===== src/rtl/fast_field_op_seq_if.sv =====
// Descriptor-in / field-op-out handshake bundle for fast_field_op_seq.
// master = upstream descriptor source plus downstream op sink; slave = the sequencer.
interface fast_field_op_seq_if #(
  parameter int MAX_FIELDS = 10,
  parameter int TF_W       = 10,
  parameter int PMAP_W     = 64,
  parameter int MSG_ID_W   = 20
);
  localparam int NF_W  = $clog2(MAX_FIELDS + 1);
  localparam int IDX_W = (MAX_FIELDS > 1) ? $clog2(MAX_FIELDS) : 1;
  localparam int OP_W  = TF_W + MSG_ID_W + 2;

  logic                                 msg_valid;
  logic                                 msg_ready;
  logic [NF_W-1:0]                      msg_num_fields;
  logic [MAX_FIELDS-1:0][TF_W-1:0]      msg_template;
  logic [PMAP_W-1:0]                    msg_pmap;

  logic                                 op_valid;
  logic                                 op_ready;
  logic [OP_W-1:0]                      op_data;
  logic [IDX_W-1:0]                     op_field_idx;
  logic                                 op_last;

  modport master (
    output msg_valid, msg_num_fields, msg_template, msg_pmap, op_ready,
    input  msg_ready, op_valid, op_data, op_field_idx, op_last
  );

  modport slave (
    input  msg_valid, msg_num_fields, msg_template, msg_pmap, op_ready,
    output msg_ready, op_valid, op_data, op_field_idx, op_last
  );
endinterface


===== src/rtl/fast_field_op_seq.sv =====
// FAST field-op sequencer: takes one message descriptor, emits one field op per cycle,
// walking the presence map only for operators that consume a pmap bit.
module fast_field_op_seq #(
  parameter int MAX_FIELDS = 10,
  parameter int TF_W       = 10,
  parameter int OPC_W      = 3,
  parameter int PMAP_W     = 64,
  parameter int MSG_ID_W   = 20
) (
  input  logic                clk,
  input  logic                rst,
  fast_field_op_seq_if.slave  bus,
  output logic [MSG_ID_W-1:0] msg_id,
  output logic                err_pmap_uflow,
  output logic                err_bad_op
);
  localparam int NF_W  = $clog2(MAX_FIELDS + 1);
  localparam int IDX_W = (MAX_FIELDS > 1) ? $clog2(MAX_FIELDS) : 1;
  localparam int P_W   = $clog2(PMAP_W + MAX_FIELDS + 1);

  localparam logic [0:0] S_IDLE = 1'b0;
  localparam logic [0:0] S_EMIT = 1'b1;

  localparam logic [OPC_W-1:0] OPC_COPY = OPC_W'(2);
  localparam logic [OPC_W-1:0] OPC_DFLT = OPC_W'(3);
  localparam logic [OPC_W-1:0] OPC_DLTA = OPC_W'(4);
  localparam logic [OPC_W-1:0] OPC_INCR = OPC_W'(5);
  localparam logic [OPC_W-1:0] OPC_TAIL = OPC_W'(6);
  localparam logic [OPC_W-1:0] OPC_RSVD = OPC_W'(7);

  logic [0:0]                      state_q;
  logic [MAX_FIELDS-1:0][TF_W-1:0] tmpl_q;
  logic [PMAP_W-1:0]               pmap_q;
  logic [NF_W-1:0]                 n_q;
  logic [IDX_W-1:0]                f_q;
  logic [P_W-1:0]                  p_q;
  logic                            err_uflow_q, err_bad_q;

  logic [NF_W-1:0]   n_in;
  logic [TF_W-1:0]   cur_tmpl;
  logic [OPC_W-1:0]  opc;
  logic [PMAP_W-1:0] pmap_shift;
  logic              emit, consume, p_in_range, pbit, mem_wr, last;
  logic              op_hs, last_hs, accept, zero_accept;

  // NOTE: every always_comb output gets a default first so no path can infer a latch.
  always_comb begin
    n_in        = (bus.msg_num_fields > NF_W'(MAX_FIELDS)) ? NF_W'(MAX_FIELDS) : bus.msg_num_fields;
    emit        = (state_q == S_EMIT);
    cur_tmpl    = tmpl_q[f_q];
    opc         = cur_tmpl[TF_W-1 -: OPC_W];
    consume     = (opc == OPC_COPY) || (opc == OPC_DFLT) || (opc == OPC_INCR) || (opc == OPC_TAIL);
    p_in_range  = (p_q < P_W'(PMAP_W));
    pmap_shift  = pmap_q >> p_q;
    pbit        = consume && p_in_range && pmap_shift[0];
    mem_wr      = 1'b0;
    case (opc)
      OPC_COPY, OPC_TAIL: mem_wr = pbit;
      OPC_DLTA, OPC_INCR: mem_wr = 1'b1;
      default:            mem_wr = 1'b0;
    endcase
    last        = emit && (NF_W'(f_q) == n_q - NF_W'(1));
    op_hs       = emit && bus.op_ready;
    last_hs     = op_hs && last;
    // The next descriptor can slip in on the cycle the final op is taken.
    bus.msg_ready = !rst && (!emit || (last && bus.op_ready));
    accept      = bus.msg_valid && bus.msg_ready;
    zero_accept = accept && (n_in == '0);
  end

  assign bus.op_valid     = emit;
  assign bus.op_last      = last;
  assign bus.op_field_idx = emit ? f_q : '0;
  assign bus.op_data      = emit ? {mem_wr, pbit, msg_id, cur_tmpl} : '0;
  assign err_pmap_uflow   = err_uflow_q || (emit && consume && !p_in_range);
  assign err_bad_op       = err_bad_q   || (emit && (opc == OPC_RSVD));

  // NOTE: descriptor storage has no reset; it is only read in EMIT, which reset never leaves it in.
  always_ff @(posedge clk) begin
    if (accept) begin
      tmpl_q <= bus.msg_template;
      pmap_q <= bus.msg_pmap;
    end
  end

  // NOTE: sequential state uses non-blocking assignments so every register samples pre-edge values.
  always_ff @(posedge clk) begin
    if (rst) begin
      state_q     <= S_IDLE;
      n_q         <= '0;
      f_q         <= '0;
      p_q         <= '0;
      msg_id      <= '0;
      err_uflow_q <= 1'b0;
      err_bad_q   <= 1'b0;
    end else begin
      // A finishing message and an empty descriptor taken in the same cycle each consume an ID.
      msg_id      <= msg_id + MSG_ID_W'(last_hs) + MSG_ID_W'(zero_accept);
      err_uflow_q <= err_pmap_uflow;
      err_bad_q   <= err_bad_op;
      if (accept && (n_in != '0)) begin
        state_q <= S_EMIT;
        n_q     <= n_in;
        f_q     <= '0;
        p_q     <= '0;
      end else if (last_hs) begin
        state_q <= S_IDLE;
      end else if (op_hs) begin
        f_q <= f_q + 1'b1;
        p_q <= p_q + P_W'(consume);
      end
    end
  end
endmodule

===== src/flat_wrapper.sv =====
// flat-port wrapper written by rule: the top's interface ports become plain ports
module fast_field_op_seq_flat 
#(
  parameter int MAX_FIELDS = 10,
  parameter int TF_W       = 10,
  parameter int OPC_W      = 3,
  parameter int PMAP_W     = 64,
  parameter int MSG_ID_W   = 20
)
  (clk, rst, msg_id, err_pmap_uflow, err_bad_op, bus_msg_valid, bus_msg_num_fields, bus_msg_template, bus_msg_pmap, bus_op_ready, bus_msg_ready, bus_op_valid, bus_op_data, bus_op_field_idx, bus_op_last);
  fast_field_op_seq_if #(.MAX_FIELDS(MAX_FIELDS), .TF_W(TF_W), .PMAP_W(PMAP_W), .MSG_ID_W(MSG_ID_W)) bus_i ();
  input  logic clk;
  input  logic rst;
  output logic [MSG_ID_W-1:0] msg_id;
  output logic err_pmap_uflow;
  output logic err_bad_op;
  input wire logic [$bits(bus_i.msg_valid)-1:0] bus_msg_valid;
  input wire logic [$bits(bus_i.msg_num_fields)-1:0] bus_msg_num_fields;
  input wire logic [$bits(bus_i.msg_template)-1:0] bus_msg_template;
  input wire logic [$bits(bus_i.msg_pmap)-1:0] bus_msg_pmap;
  input wire logic [$bits(bus_i.op_ready)-1:0] bus_op_ready;
  output wire logic [$bits(bus_i.msg_ready)-1:0] bus_msg_ready;
  output wire logic [$bits(bus_i.op_valid)-1:0] bus_op_valid;
  output wire logic [$bits(bus_i.op_data)-1:0] bus_op_data;
  output wire logic [$bits(bus_i.op_field_idx)-1:0] bus_op_field_idx;
  output wire logic [$bits(bus_i.op_last)-1:0] bus_op_last;
  assign bus_i.msg_valid = bus_msg_valid;
  assign bus_i.msg_num_fields = bus_msg_num_fields;
  assign bus_i.msg_template = bus_msg_template;
  assign bus_i.msg_pmap = bus_msg_pmap;
  assign bus_i.op_ready = bus_op_ready;
  assign bus_msg_ready = bus_i.msg_ready;
  assign bus_op_valid = bus_i.op_valid;
  assign bus_op_data = bus_i.op_data;
  assign bus_op_field_idx = bus_i.op_field_idx;
  assign bus_op_last = bus_i.op_last;
  fast_field_op_seq #(.MAX_FIELDS(MAX_FIELDS), .TF_W(TF_W), .OPC_W(OPC_W), .PMAP_W(PMAP_W), .MSG_ID_W(MSG_ID_W)) u_core (.clk(clk), .rst(rst), .bus(bus_i), .msg_id(msg_id), .err_pmap_uflow(err_pmap_uflow), .err_bad_op(err_bad_op));
endmodule

===== config.mk =====
export PLATFORM = ihp-sg13g2
export DESIGN_NAME = fast_field_op_seq_flat
export DESIGN_NICKNAME = d
export VERILOG_FILES = /design/src/rtl/fast_field_op_seq_if.sv /design/src/rtl/fast_field_op_seq.sv /design/src/flat_wrapper.sv
export SDC_FILE = /design/constraint.sdc
export NUM_CORES = 1
export LEC_CHECK = 0
export ABC_AREA = 0
export BUFFER_PORTS_ARGS = -buffer_cell sg13g2_buf_2
export CORE_MARGIN = 25
export CORE_UTILIZATION = 55
export DETAILED_ROUTE_END_ITERATION = 12
export PLACE_DENSITY = 0.82
export SKIP_CTS_REPAIR_TIMING = 1
export SYNTH_ARGS = -nofsm -noshare
export SYNTH_HDL_FRONTEND = slang
export SYNTH_SLANG_ARGS = --single-unit

===== constraint.sdc =====
create_clock -name clk -period 2.3 [get_ports clk]
set_input_delay 0.46 -clock clk [delete_from_list [all_inputs] [get_ports clk]]
set_output_delay 0.46 -clock clk [all_outputs]
set_load 0.01 [all_outputs]

**Yosys cells after proc, flatten, opt, wreduce, memory -nomap -nowiden**

Index checks and enable logic that the tools add are counted.

- $add $sub $neg: 5
- Order comparisons: 3
- Equality and inequality tests: 7
- Shift-type cells: 1
- Muxes and demuxes: 8
- Bitwise operators: 1
- Reduce and logical (&&, ||, !) cells: 29

Operators with widths:

| operator | number |
|---|---|
| 64-bit by 7-bit right shift with 1-bit output | 1 |
| 20-bit by 1-bit adder with 20-bit output | 2 |
| 10-bit binary-select mux with 4-bit select | 1 |
| 32-bit two-way mux | 1 |
| 1-bit logical AND | 13 |
| 3-bit equality test, second input constant | 4 |
| 10-bit two-way mux | 1 |
| 4-bit two-way mux | 2 |
| 7-bit by 1-bit adder with 7-bit output | 1 |
| 7-bit < comparator, second input constant | 1 |
| 3-bit by 2-bit equality test with 1-bit output, second input constant | 2 |
| 1-bit logical OR | 6 |
| 2-bit OR reduction | 3 |
| 4-bit by 5-bit < comparator with 1-bit output, second input constant | 1 |
| 4-bit by 1-bit adder with 4-bit output, second input constant | 1 |
| 4-bit equality test | 1 |
| 4-bit > comparator, second input constant | 1 |
| 4-bit zero test | 1 |
| 4-bit nonzero test | 1 |
| 4-bit by 1-bit subtractor with 4-bit output, second input constant | 1 |
| 1-bit zero test | 3 |
| 1-bit two-way mux | 2 |
| 1-bit case mux with 2 select lines | 1 |
| 2-bit AND reduction | 1 |
| other kinds (2) | 2 |

- Bits in registers: 202
- Input bits: 172
- Output and inout port bits: 61

**Longest topological paths before layout**

Gate-level depths: netlist of the first run.

- Word-level depth: 10
- Depth in mapped cells: 13

**Worst setup path before layout of the first run**

No wires, ideal clock.

- Path type: reg2out
- From: register u_core.p_q[2]
- To: output bus_op_data[31]
- Arrival time: 1.300 ns
- Required time: 1.840 ns
- Path slack: 0.540 ns
- Stages on the path, launching flop included: 10
- Cells stage by stage: dfrbpq_1 > buf_1 > buf_2 > mux4_1 > mux4_1 > nor2_1 > a21oi_1 > a22oi_1 > o21ai_1 > and2_1

- Longest elaborated chain between the ends: 5
- Elaborated cells on any way between the ends: 6
- Those cells by class: order compare: 1; shift: 1; mux: 2; reduce/logical: 2

RTL lines:

| what | line | RTL |
|---|---|---|
| from (decl) | fast_field_op_seq.sv:36 | `logic [P_W-1:0] p_q;` |
| from (signal assigned) | fast_field_op_seq.sv:110 | `p_q <= p_q + P_W'(consume);` |
| parallel branches: the longest is 2 deep, another holds 64-bit by 7-bit right shift with 1-bit output | -- |  |
| 1-bit logical AND * | fast_field_op_seq.sv:55 | `pbit = consume && p_in_range && pmap_shift[0];` |
| 1-bit case mux with 2 select lines * | fast_field_op_seq.sv:57 | `case (opc)` |
| 32-bit two-way mux * | fast_field_op_seq.sv:74 | `assign bus.op_data = emit ? {mem_wr, pbit, msg_id, cur_tmpl} : '0;` |
| to (decl) | flat_wrapper.sv:24 | `output wire logic [$bits(bus_i.op_data)-1:0] bus_op_data;` |

Every way passes the cells marked *.

**Worst setup path after layout of the first run**

Same ends and word-level chain as after synthesis.

==> reports/metrics.csv, run 1 <==
metric,value,unit
Sw Share,16.5,%
antenna cells,0,
reg2reg start,u_core.f_q[0],
GRT overflow,0,
first-pass GRT wire length,56000,um
Max-Cap Viols,0,
"commonest non-fill, non-tap cell in the layout",buf_2,
TritonCTS clock tree,built,
worst-path fanout max,6,
clock group share of total power,31.2,%
"commonest non-fill, non-tap cells in the layout","buf_2 (244), tiehi (202), mux2_1 (199), dfrbpq_1 (199), buf_1 (61)",
sw power,1.58,mW
num rows,47,
Starting Density,56.6,%
CTS H-tree lvls,2,
reg2reg path depth,10,
#FFs+latches synth,202,
Setup crit start,u_core.p_q[2],
Final TNS setup,0,ns
Crit Path Category,flip-flop to primary output,
total core area,0.0322,mm^2
crit path DAT,1.70,ns
RD Place Congestion,0.577,
routed len/inst,29.8,um
Detail Route Antenna Nets,0,
total iterations of the first detailed-routing run,4,
final instance area,0.0231,mm^2
Post-DP HPWL,30700,um
layout cell share with drive strength beyond 1,22.9,%
DR iter-0 viols,272,
status,finished clean,
cell total after placement,1229,
Avg Vias per Cell,5.44,
CP Capture Point,bus_op_data[31],
max-fanout violation count,0,
crit end category,primary output,
Residual DRC,0,
Final Setup Violations,0,
mapped cell area,0.0182,mm^2
final hold viol count,0,
Routed WL,37800,um
clock transition at the registers of the reported paths,0.03,ns
DP Area,0.0216,mm^2
largest net degree at the start of global routing,9,
IO Pins,233,
Fillers,1385,
R2R Path End,u_core.tmpl_q[25],
synth warn,1,
die height,232,um
flop2flop setup slack,0.39,ns
Tightest Hold Check Type,flip-flop to flip-flop,
Overall Global Routing Usage,9.05,%
Clock Latency Late Sink,0.30,ns
number of global-route vias before repair,7644,
post-synthesis sequential area ratio,54.3,%
area grow syn2layout,26.5,%
clk root buf,buf_8,
Leakage,744,nW
final cell count without fillers,1266,
Tmin final,2.16,ns
initial antenna violation count,0,
Gate power share,10.0,%
Metal3 wire length,16800,um
Final Max Slew Viols,0,
Final Util,71.6,%
Well Taps,0,
Metal4 WL post-DR,401,um
clock skew,0.0117,ns
cts bufs inserted,31,
DRT Metal2 WL,20600,um
DR vias,6893,
NumNets Final,1437,
Cells after Synth,782,
Worst VDD drop,0.00461,V
internal cell power,8.03,mW
CP startpoint kind,flip-flop,
PwrDens,417,mW/mm^2
CTS max path bufs,3,
IO buf count,232,
Slew @ Worst Pin,0.384,ns
max frequency,463,MHz
"Avg Cell Area, Syn",23.3,um^2
clock sinks,202,
Yosys cell types,34,
worst path required time,1.84,ns
Final period util,93.9,%
die width,232,um
sequential share of power,58.9,%
die area,0.0539,mm^2
Worst slew margin,84.7,%
[critical path, cell delays in order (launching register included)]
cell and delay [ns]:
dfrbpq_2 0.23, buf_4 0.14, mux2_1 0.18, nor3_1 0.10, nor4_1 0.07, or4_1 0.22
a22oi_1 0.08, buf_2 0.12, o21ai_1 0.07, and2_1 0.08, buf_2 0.09
[layer usage]
layer   vias to the layer above  GRT usage [%]  share of wire (%)
Metal1                     3763              -                  -
Metal2                     3050           22.5                 55
Metal4                        0         0.0642                1.1
Metal5                        -              0                  0
Metal3                       80           14.5                 44
[how the worst min path moves through the flow]
stage	start	end	depth (start not counted)	slack [ns]
2_1_floorplan	u_core.n_q[3]	u_core.n_q[3]	2	0.29
3_3_place_gp	u_core.n_q[3]	u_core.n_q[3]	2	0.30
3_5_place_dp	u_core.n_q[3]	u_core.n_q[3]	2	0.30
4_1_cts	u_core.n_q[3]	u_core.n_q[3]	2	0.31
5_1_grt	bus_msg_template[39]	u_core.tmpl_q[39]	2	0.31
6_report	u_core.n_q[3]	u_core.n_q[3]	2	0.31
[sequential cells by signal (all words and copies together), names as in the netlist]
register             flops
u_core.bus.op_valid      1
u_core.err_bad_q         1
u_core.err_uflow_q       1
u_core.f_q               4
u_core.msg_id           20
u_core.n_q               4
u_core.p_q               7
u_core.pmap_q           64
u_core.tmpl_q          100
[final cells by class]
class	count	area [um^2]	share of cell area, %
sequential	202	9900	42.9
multi-input combinational	505	7410	32.1
clock buffer	34	1430	6.21
inverter	11	59.9	0.260
tie	202	1470	6.36
timing repair buffer	312	2790	12.1
[synthesized netlist by cell type (all sizes together)]
library cell	number	area share [%]
and2	38	1.9
o21ai	29	1.4
and4	4	0.32
nand2	10	0.40
or3	9	0.63
nand4	11	0.66
xnor2	5	0.40
buf	63	4.7
or2	2	0.099
nor3	8	0.40
mux2	199	20
nor2	39	1.6
nand2b	15	0.75
a21o	6	0.42
nand3	15	0.75
xor2	12	0.96
nand3b	6	0.42
inv	11	0.33
nor2b	15	0.75
nor4	5	0.36
and3	7	0.49
a21oi	25	1.3
dfrbpq	202	54
or4	1	0.080
mux4	28	5.9
tiehi	1	0.040
a221oi	2	0.16
a22oi	14	0.83
[cells by family after synthesis]
family	share of synthesized area, %
AOI/OAI and AO/OA	4.13
xor gates and xnor gates	1.35
buffers and inverters	5.04
DFF	54.3
muxes	25.6
other	0.0398
and+or+nand+nor	9.52
[per-stage QoR]
step	setup slack, ns	power, mW	hold WS [ns]
floorplan	0.540	6.31	0.286
global placement	0.261	6.61	0.299
detailed placement	0.254	6.64	0.301
CTS	-0.106	9.64	0.311
global route	-0.0141	9.91	0.308
finish	0.140	9.61	0.312
[power by group through the flow]
stage          sequential [mW]  clock (mW)  combinational (mW)
4_1_cts                   5.67        3.03               0.948
5_1_grt                   5.71        3.16                1.04
3_3_place_gp              5.69           0               0.917
3_5_place_dp              5.70           0               0.938
6_report                  5.66        2.99               0.959
2_1_floorplan             5.59           0               0.720
(Power assumes the default switching activity.)
==> run 2: changes to the inputs <==
CORE_UTILIZATION = 40   (was 55)
PLACE_DENSITY = unset   (was 0.82)
==> reports/metrics.csv, run 2 (synthesis results as in run 1) <==
metric,value,unit,change
DR iter-0 viols,276,,was 272
NumNets Final,1435,,was 1437
sequential share of power,58.7,%,was 58.9%
initial antenna violation count,0,,unchanged
PwrDens,417,mW/mm^2,about the same
cts bufs inserted,31,,unchanged
Metal3 wire length,16800,um,about the same
Final Max Slew Viols,0,,unchanged
worst path required time,1.84,ns,about the same
RD Place Congestion,0.543,,was 0.577
Detail Route Antenna Nets,0,,unchanged
max-fanout violation count,0,,unchanged
final hold viol count,0,,unchanged
Gate power share,10.0,%,about the same
total core area,0.0450,mm^2,was 0.0322 mm^2
clk root buf,buf_8,,unchanged
Post-DP HPWL,31100,um,was 30700 um
DP Area,0.0215,mm^2,was 0.0216 mm^2
TritonCTS clock tree,built,,unchanged
total iterations of the first detailed-routing run,4,,unchanged
Clock Latency Late Sink,0.30,ns,about the same
Multi-input gate area,0.00742,mm^2,was 0.00741 mm^2
DRT Metal2 WL,21200,um,was 20600 um
Final Util,51.2,%,was 71.6%
register with the most flip-flops,u_core.tmpl_q,,unchanged
number of global-route vias before repair,7480,,was 7644
status,finished clean,,unchanged
Overall Global Routing Usage,7.08,%,was 9.05%
Fillers,2515,,was 1385
num rows,56,,was 47
largest net degree at the start of global routing,9,,unchanged
CTS max path bufs,3,,unchanged
crit path DAT,1.70,ns,about the same
die area,0.0694,mm^2,was 0.0539 mm^2
IO buf count,232,,unchanged
DR vias,6827,,was 6893
top flop regs,"u_core.tmpl_q (100), u_core.pmap_q (64), u_core.msg_id (20)",,unchanged
Sw Share,16.5,%,about the same
Avg Vias per Cell,5.40,,was 5.44
Residual DRC,0,,unchanged
area grow syn2layout,26.5,%,about the same
clock skew,0.00659,ns,was 0.0117 ns
Slew @ Worst Pin,0.403,ns,was 0.384 ns
Crit Path Category,flip-flop to primary output,,unchanged
"commonest non-fill, non-tap cell in the layout",buf_2,,unchanged
die height,264,um,was 232 um
register area,0.00990,mm^2,about the same
clock group share of total power,31.3,%,was 31.2%
Tmin final,2.16,ns,about the same
Tightest Hold Check Type,flip-flop to flip-flop,,unchanged
Metal4 WL post-DR,237,um,was 401 um
clock sinks,202,,unchanged
Final period util,94.0,%,was 93.9%
Largest register FFs,100,,unchanged
antenna cells,0,,unchanged
CTS H-tree lvls,2,,unchanged
die width,264,um,was 232 um
GRT overflow,0,,unchanged
"commonest non-fill, non-tap cells in the layout","buf_2 (247), tiehi (202), dfrbpq_1 (201)",,"was buf_2 (244), tiehi (202), mux2_1 (199), dfrbpq_1 (199), buf_1 (61)"
Max-Cap Viols,0,,unchanged
worst-path fanout max,8,,was 6
clock transition at the registers of the reported paths,0.03,ns,about the same
layout cell share with drive strength beyond 1,23.2,%,was 22.9%
Worst slew margin,83.9,%,was 84.7%
Worst VDD drop,0.00635,V,was 0.00461 V
first-pass GRT wire length,55400,um,was 56000 um
final instance area,0.0231,mm^2,about the same
sw power,1.58,mW,about the same
IO Pins,233,,unchanged
CP startpoint kind,flip-flop,,unchanged
crit end category,primary output,,unchanged
Routed WL,38200,um,was 37800 um
Starting Density,40.5,%,was 56.6%
Well Taps,0,,unchanged
Leakage,1510,nW,was 744 nW
internal cell power,8.03,mW,about the same
max frequency,462,MHz,was 463 MHz
Final Setup Violations,0,,unchanged
routed len/inst,30.2,um,was 29.8 um
run 2: cell types whose count changed in the layout (fill, tap and decap cells not counted):
cell / change
buf_1: -5
buf_2: +3
dfrbpq_1: +2
dfrbpq_2: -2
nand2_1: -1
nand2_2: +1
nor2b_1: -1
nor2b_2: +1
run 2: path summary, 6_finish.rpt:
path            startpoint                end  slack [ns]  cells past startpoint
max          u_core.p_q[2]    bus_op_data[31]        0.14                     10
min          u_core.n_q[3]      u_core.n_q[3]        0.31                      2
min reg2reg  u_core.n_q[3]      u_core.n_q[3]        0.31                      2
max reg2reg  u_core.f_q[1]  u_core.pmap_q[23]        0.31                      8
run 2: stage by stage:
step	TNS [ns]	worst slack [ns]	instances	hold WS, ns	power, mW
2_1_floorplan	0	0.540	983	0.286	6.31
3_3_place_gp	0	0.296	1228	0.301	6.63
3_5_place_dp	0	0.272	1228	0.301	6.64
4_1_cts	-0.202	-0.0748	1262	0.311	9.68
5_1_grt	-0.0131	-0.00730	1264	0.306	9.94
6_report	0	0.137	1264	0.313	9.61
run 2: cell type report:
cell class              count  area share (%)
multi-input cells         505            32.2
repair buffers            310            12.1
inverters                  11           0.260
clock buffers              34            6.22
tie cells                 202            6.36
flip-flops and latches    202            42.9
run 2: power groups by stage:
stage | sequential, mW | clock [mW] | combinational [mW]
after floorplan | 5.59 | 0 | 0.720
after global placement | 5.69 | 0 | 0.941
after detailed placement | 5.69 | 0 | 0.951
after CTS | 5.65 | 3.06 | 0.957
after global routing | 5.70 | 3.20 | 1.05
final | 5.64 | 3.01 | 0.958
run 2: per-layer routing:
layer | global-route usage [%] | share of wire, % | vias up
Metal1 | - | - | 3753
Metal2 | 17.4 | 55 | 3027
Metal3 | 11.5 | 44 | 47
Metal4 | 0 | 0.62 | 0
Metal5 | 0 | 0 | -
run 2: worst max-delay path, stage by stage, from the launching register on:
cell      delay [ns]
dfrbpq_1        0.21
buf_4           0.17
mux4_1          0.26
mux4_1          0.19
nor2_1          0.06
a21oi_1         0.04
a22oi_1         0.09
buf_2           0.13
o21ai_1         0.08
and2_1          0.08
buf_2           0.08
==> run 3: changes to the inputs <==
BUFFER_PORTS_ARGS = unset   (was -buffer_cell sg13g2_buf_2)
DONT_BUFFER_PORTS = 1   (was unset)
==> reports/metrics.csv, run 3 (synthesis results as in run 1) <==
metric,value,unit,change
status,finished clean,,unchanged
flop2flop setup slack,0.33,ns,was 0.31 ns
final hold viol count,0,,unchanged
Clock Latency Late Sink,0.30,ns,about the same
total core area,0.0450,mm^2,unchanged
initial antenna violation count,0,,unchanged
die height,264,um,unchanged
Worst Hold Path Cells,1,,was 2
worst path required time,1.84,ns,about the same
Worst slew margin,81.6,%,was 83.9%
Leakage,1630,nW,was 1510 nW
die area,0.0694,mm^2,unchanged
CP startpoint kind,flip-flop,,unchanged
clock sinks,202,,unchanged
reg2reg path depth,9,,was 8
Worst VDD drop,0.00450,V,was 0.00635 V
highest routed layer,Metal4,,unchanged
Routed WL,36900,um,was 38200 um
Crit Path Category,flip-flop to primary output,,unchanged
max-fanout violation count,0,,unchanged
DRT Metal2 WL,20200,um,was 21200 um
Final Max Slew Viols,0,,unchanged
Starting Density,40.5,%,unchanged
IO buf count,0,,was 232
CTS max path bufs,3,,unchanged
area grow syn2layout,15.1,%,was 26.5%
clk root buf,buf_8,,unchanged
R2R Path End,u_core.pmap_q[9],,was u_core.pmap_q[23]
Setup WS post-layout,0.135,ns,was 0.137 ns
DR iter-0 viols,236,,was 276
Residual DRC,0,,unchanged
top flop regs,"u_core.tmpl_q (100), u_core.pmap_q (64), u_core.msg_id (20)",,unchanged
Avg Vias per Cell,5.91,,was 5.40
crit path DAT,1.71,ns,was 1.70 ns
crit end category,primary output,,unchanged
Metal3 wire length,16400,um,was 16800 um
reg2reg start,u_core.f_q[1],,unchanged
PwrDens,454,mW/mm^2,was 417 mW/mm^2
"critical path, cell by cell",buf_4 -> buf_2 -> mux4_1 -> a22oi_1 -> nand2_2 -> xor2_1 -> and2_1 -> nor2b_1 -> buf_2,,was buf_4 -> mux4_1 -> mux4_1 -> nor2_1 -> a21oi_1 -> a22oi_1 -> buf_2 -> o21ai_1 -> and2_1 -> buf_2
die width,264,um,unchanged
DR vias,6103,,was 6827
Tmin final,2.17,ns,was 2.16 ns
first-pass GRT wire length,52800,um,was 55400 um
CTS H-tree lvls,2,,unchanged
Tightest Hold Check Type,input pin to flip-flop,,was flip-flop to flip-flop
Post-DP HPWL,30300,um,was 31100 um
TritonCTS clock tree,built,,unchanged
num rows,56,,unchanged
"commonest non-fill, non-tap cells in the layout","dfrbpq_1 (202), tiehi (202), mux2_1 (199)",,"was buf_2 (247), tiehi (202), dfrbpq_1 (201)"
layout cell share with drive strength beyond 1,6.01,%,was 23.2%
total iterations of the first detailed-routing run,4,,unchanged
Final Setup Violations,0,,unchanged
Setup WS pre-CTS,0.209,ns,was 0.272 ns
clock transition at the registers of the reported paths,0.03,ns,about the same
clock skew,0.0129,ns,was 0.00659 ns
RD Place Congestion,0.543,,unchanged
Crit-path slowest cell,mux4_1,,unchanged
Slew @ Worst Pin,0.461,ns,was 0.403 ns
Max-Cap Viols,0,,unchanged
HP Start,rst,,was u_core.n_q[3]
antenna cells,0,,unchanged
worst-path fanout max,8,,unchanged
IO Pins,233,,unchanged
Final period util,94.1,%,was 94.0%
max frequency,462,MHz,about the same
routed len/inst,35.7,um,was 30.2 um
most numerous cell on the critical path,buf_2,,
Well Taps,0,,unchanged
Detail Route Antenna Nets,0,,unchanged
number of global-route vias before repair,6538,,was 7480
register with the most flip-flops,u_core.tmpl_q,,unchanged
Hold WS,0.205,ns,was 0.313 ns
Hold EP,u_core.msg_id[19],,was u_core.n_q[3]
Metal4 WL post-DR,249,um,was 237 um
max incr delay on CP,0.22,ns,was 0.26 ns
cts bufs inserted,31,,unchanged
Largest register FFs,100,,unchanged
Overall Global Routing Usage,6.87,%,was 7.08%
largest net degree at the start of global routing,30,,was 9
NumNets Final,1203,,was 1435
GRT overflow,0,,unchanged
[run 3: changes by cell type in the layout (fill, tap and decap cells not counted)]
cell      change
buf_1         -2
dfrbpq_2      -1
buf_2       -234
dfrbpq_1      +1
buf_4         +4
[run 3: report_power, final]
group	switching, mW	internal [mW]	total [mW]
Clock	1.04	1.98	3.02
Sequential	0.214	5.44	5.65
Combinational	0.314	0.532	0.846
Total	1.57	7.95	9.52
[run 3: worst max-delay path by stage]
stage	to	depth (start not counted)	startpoint
CTS	bus_op_data[31]	9	u_core.p_q[2]
global route	bus_op_data[31]	9	u_core.p_q[2]
global placement	bus_op_data[31]	8	u_core.p_q[2]
floorplan	bus_op_data[31]	9	u_core.p_q[2]
detailed placement	bus_op_data[31]	9	u_core.p_q[2]
finish	bus_op_data[30]	9	u_core.f_q[0]
[run 3: routing by layer]
metal | up-vias | global-route usage (%)
Metal2 | 2759 | 17.0
Metal1 | 3292 | -
Metal4 | 0 | 0
Metal5 | - | 0
Metal3 | 52 | 11.1
[run 3: area by class of cell]
cell class / instances / area, um^2
Clock buffer: 34 / 1430
Tie cell: 202 / 1470
Multi-Input combinational cell: 505 / 7420
Inverter: 11 / 59.9
Fill cell: 2512 / 24000
Sequential cell: 202 / 9900
Timing Repair Buffer: 78 / 706
[run 3: through the flow]
step / utilization, % / setup TNS, ns / instances / area (um^2) / power [mW]
after detailed placement: 43.2 / 0 / 993 / 19400 / 6.53
after global routing: 46.6 / -0.00981 / 1032 / 21000 / 9.83
after global placement: 43.2 / 0 / 993 / 19400 / 6.52
final: 46.6 / 0 / 1032 / 21000 / 9.52
after CTS: 46.4 / -0.625 / 1027 / 20900 / 9.57
after floorplan: - / 0 / 983 / 19700 / 6.31
[run 3: worst max-delay path, delay by kind of cell (launching register included)]
kind                   cells  cell delay, ns
multiplexers               1            0.22
AO/OA/AOI/OAI              1            0.14
buffers and inverters      3            0.34
AND/OR/NAND/NOR            3            0.36
flip-flops                 1            0.19
XOR/XNOR                   1            0.16
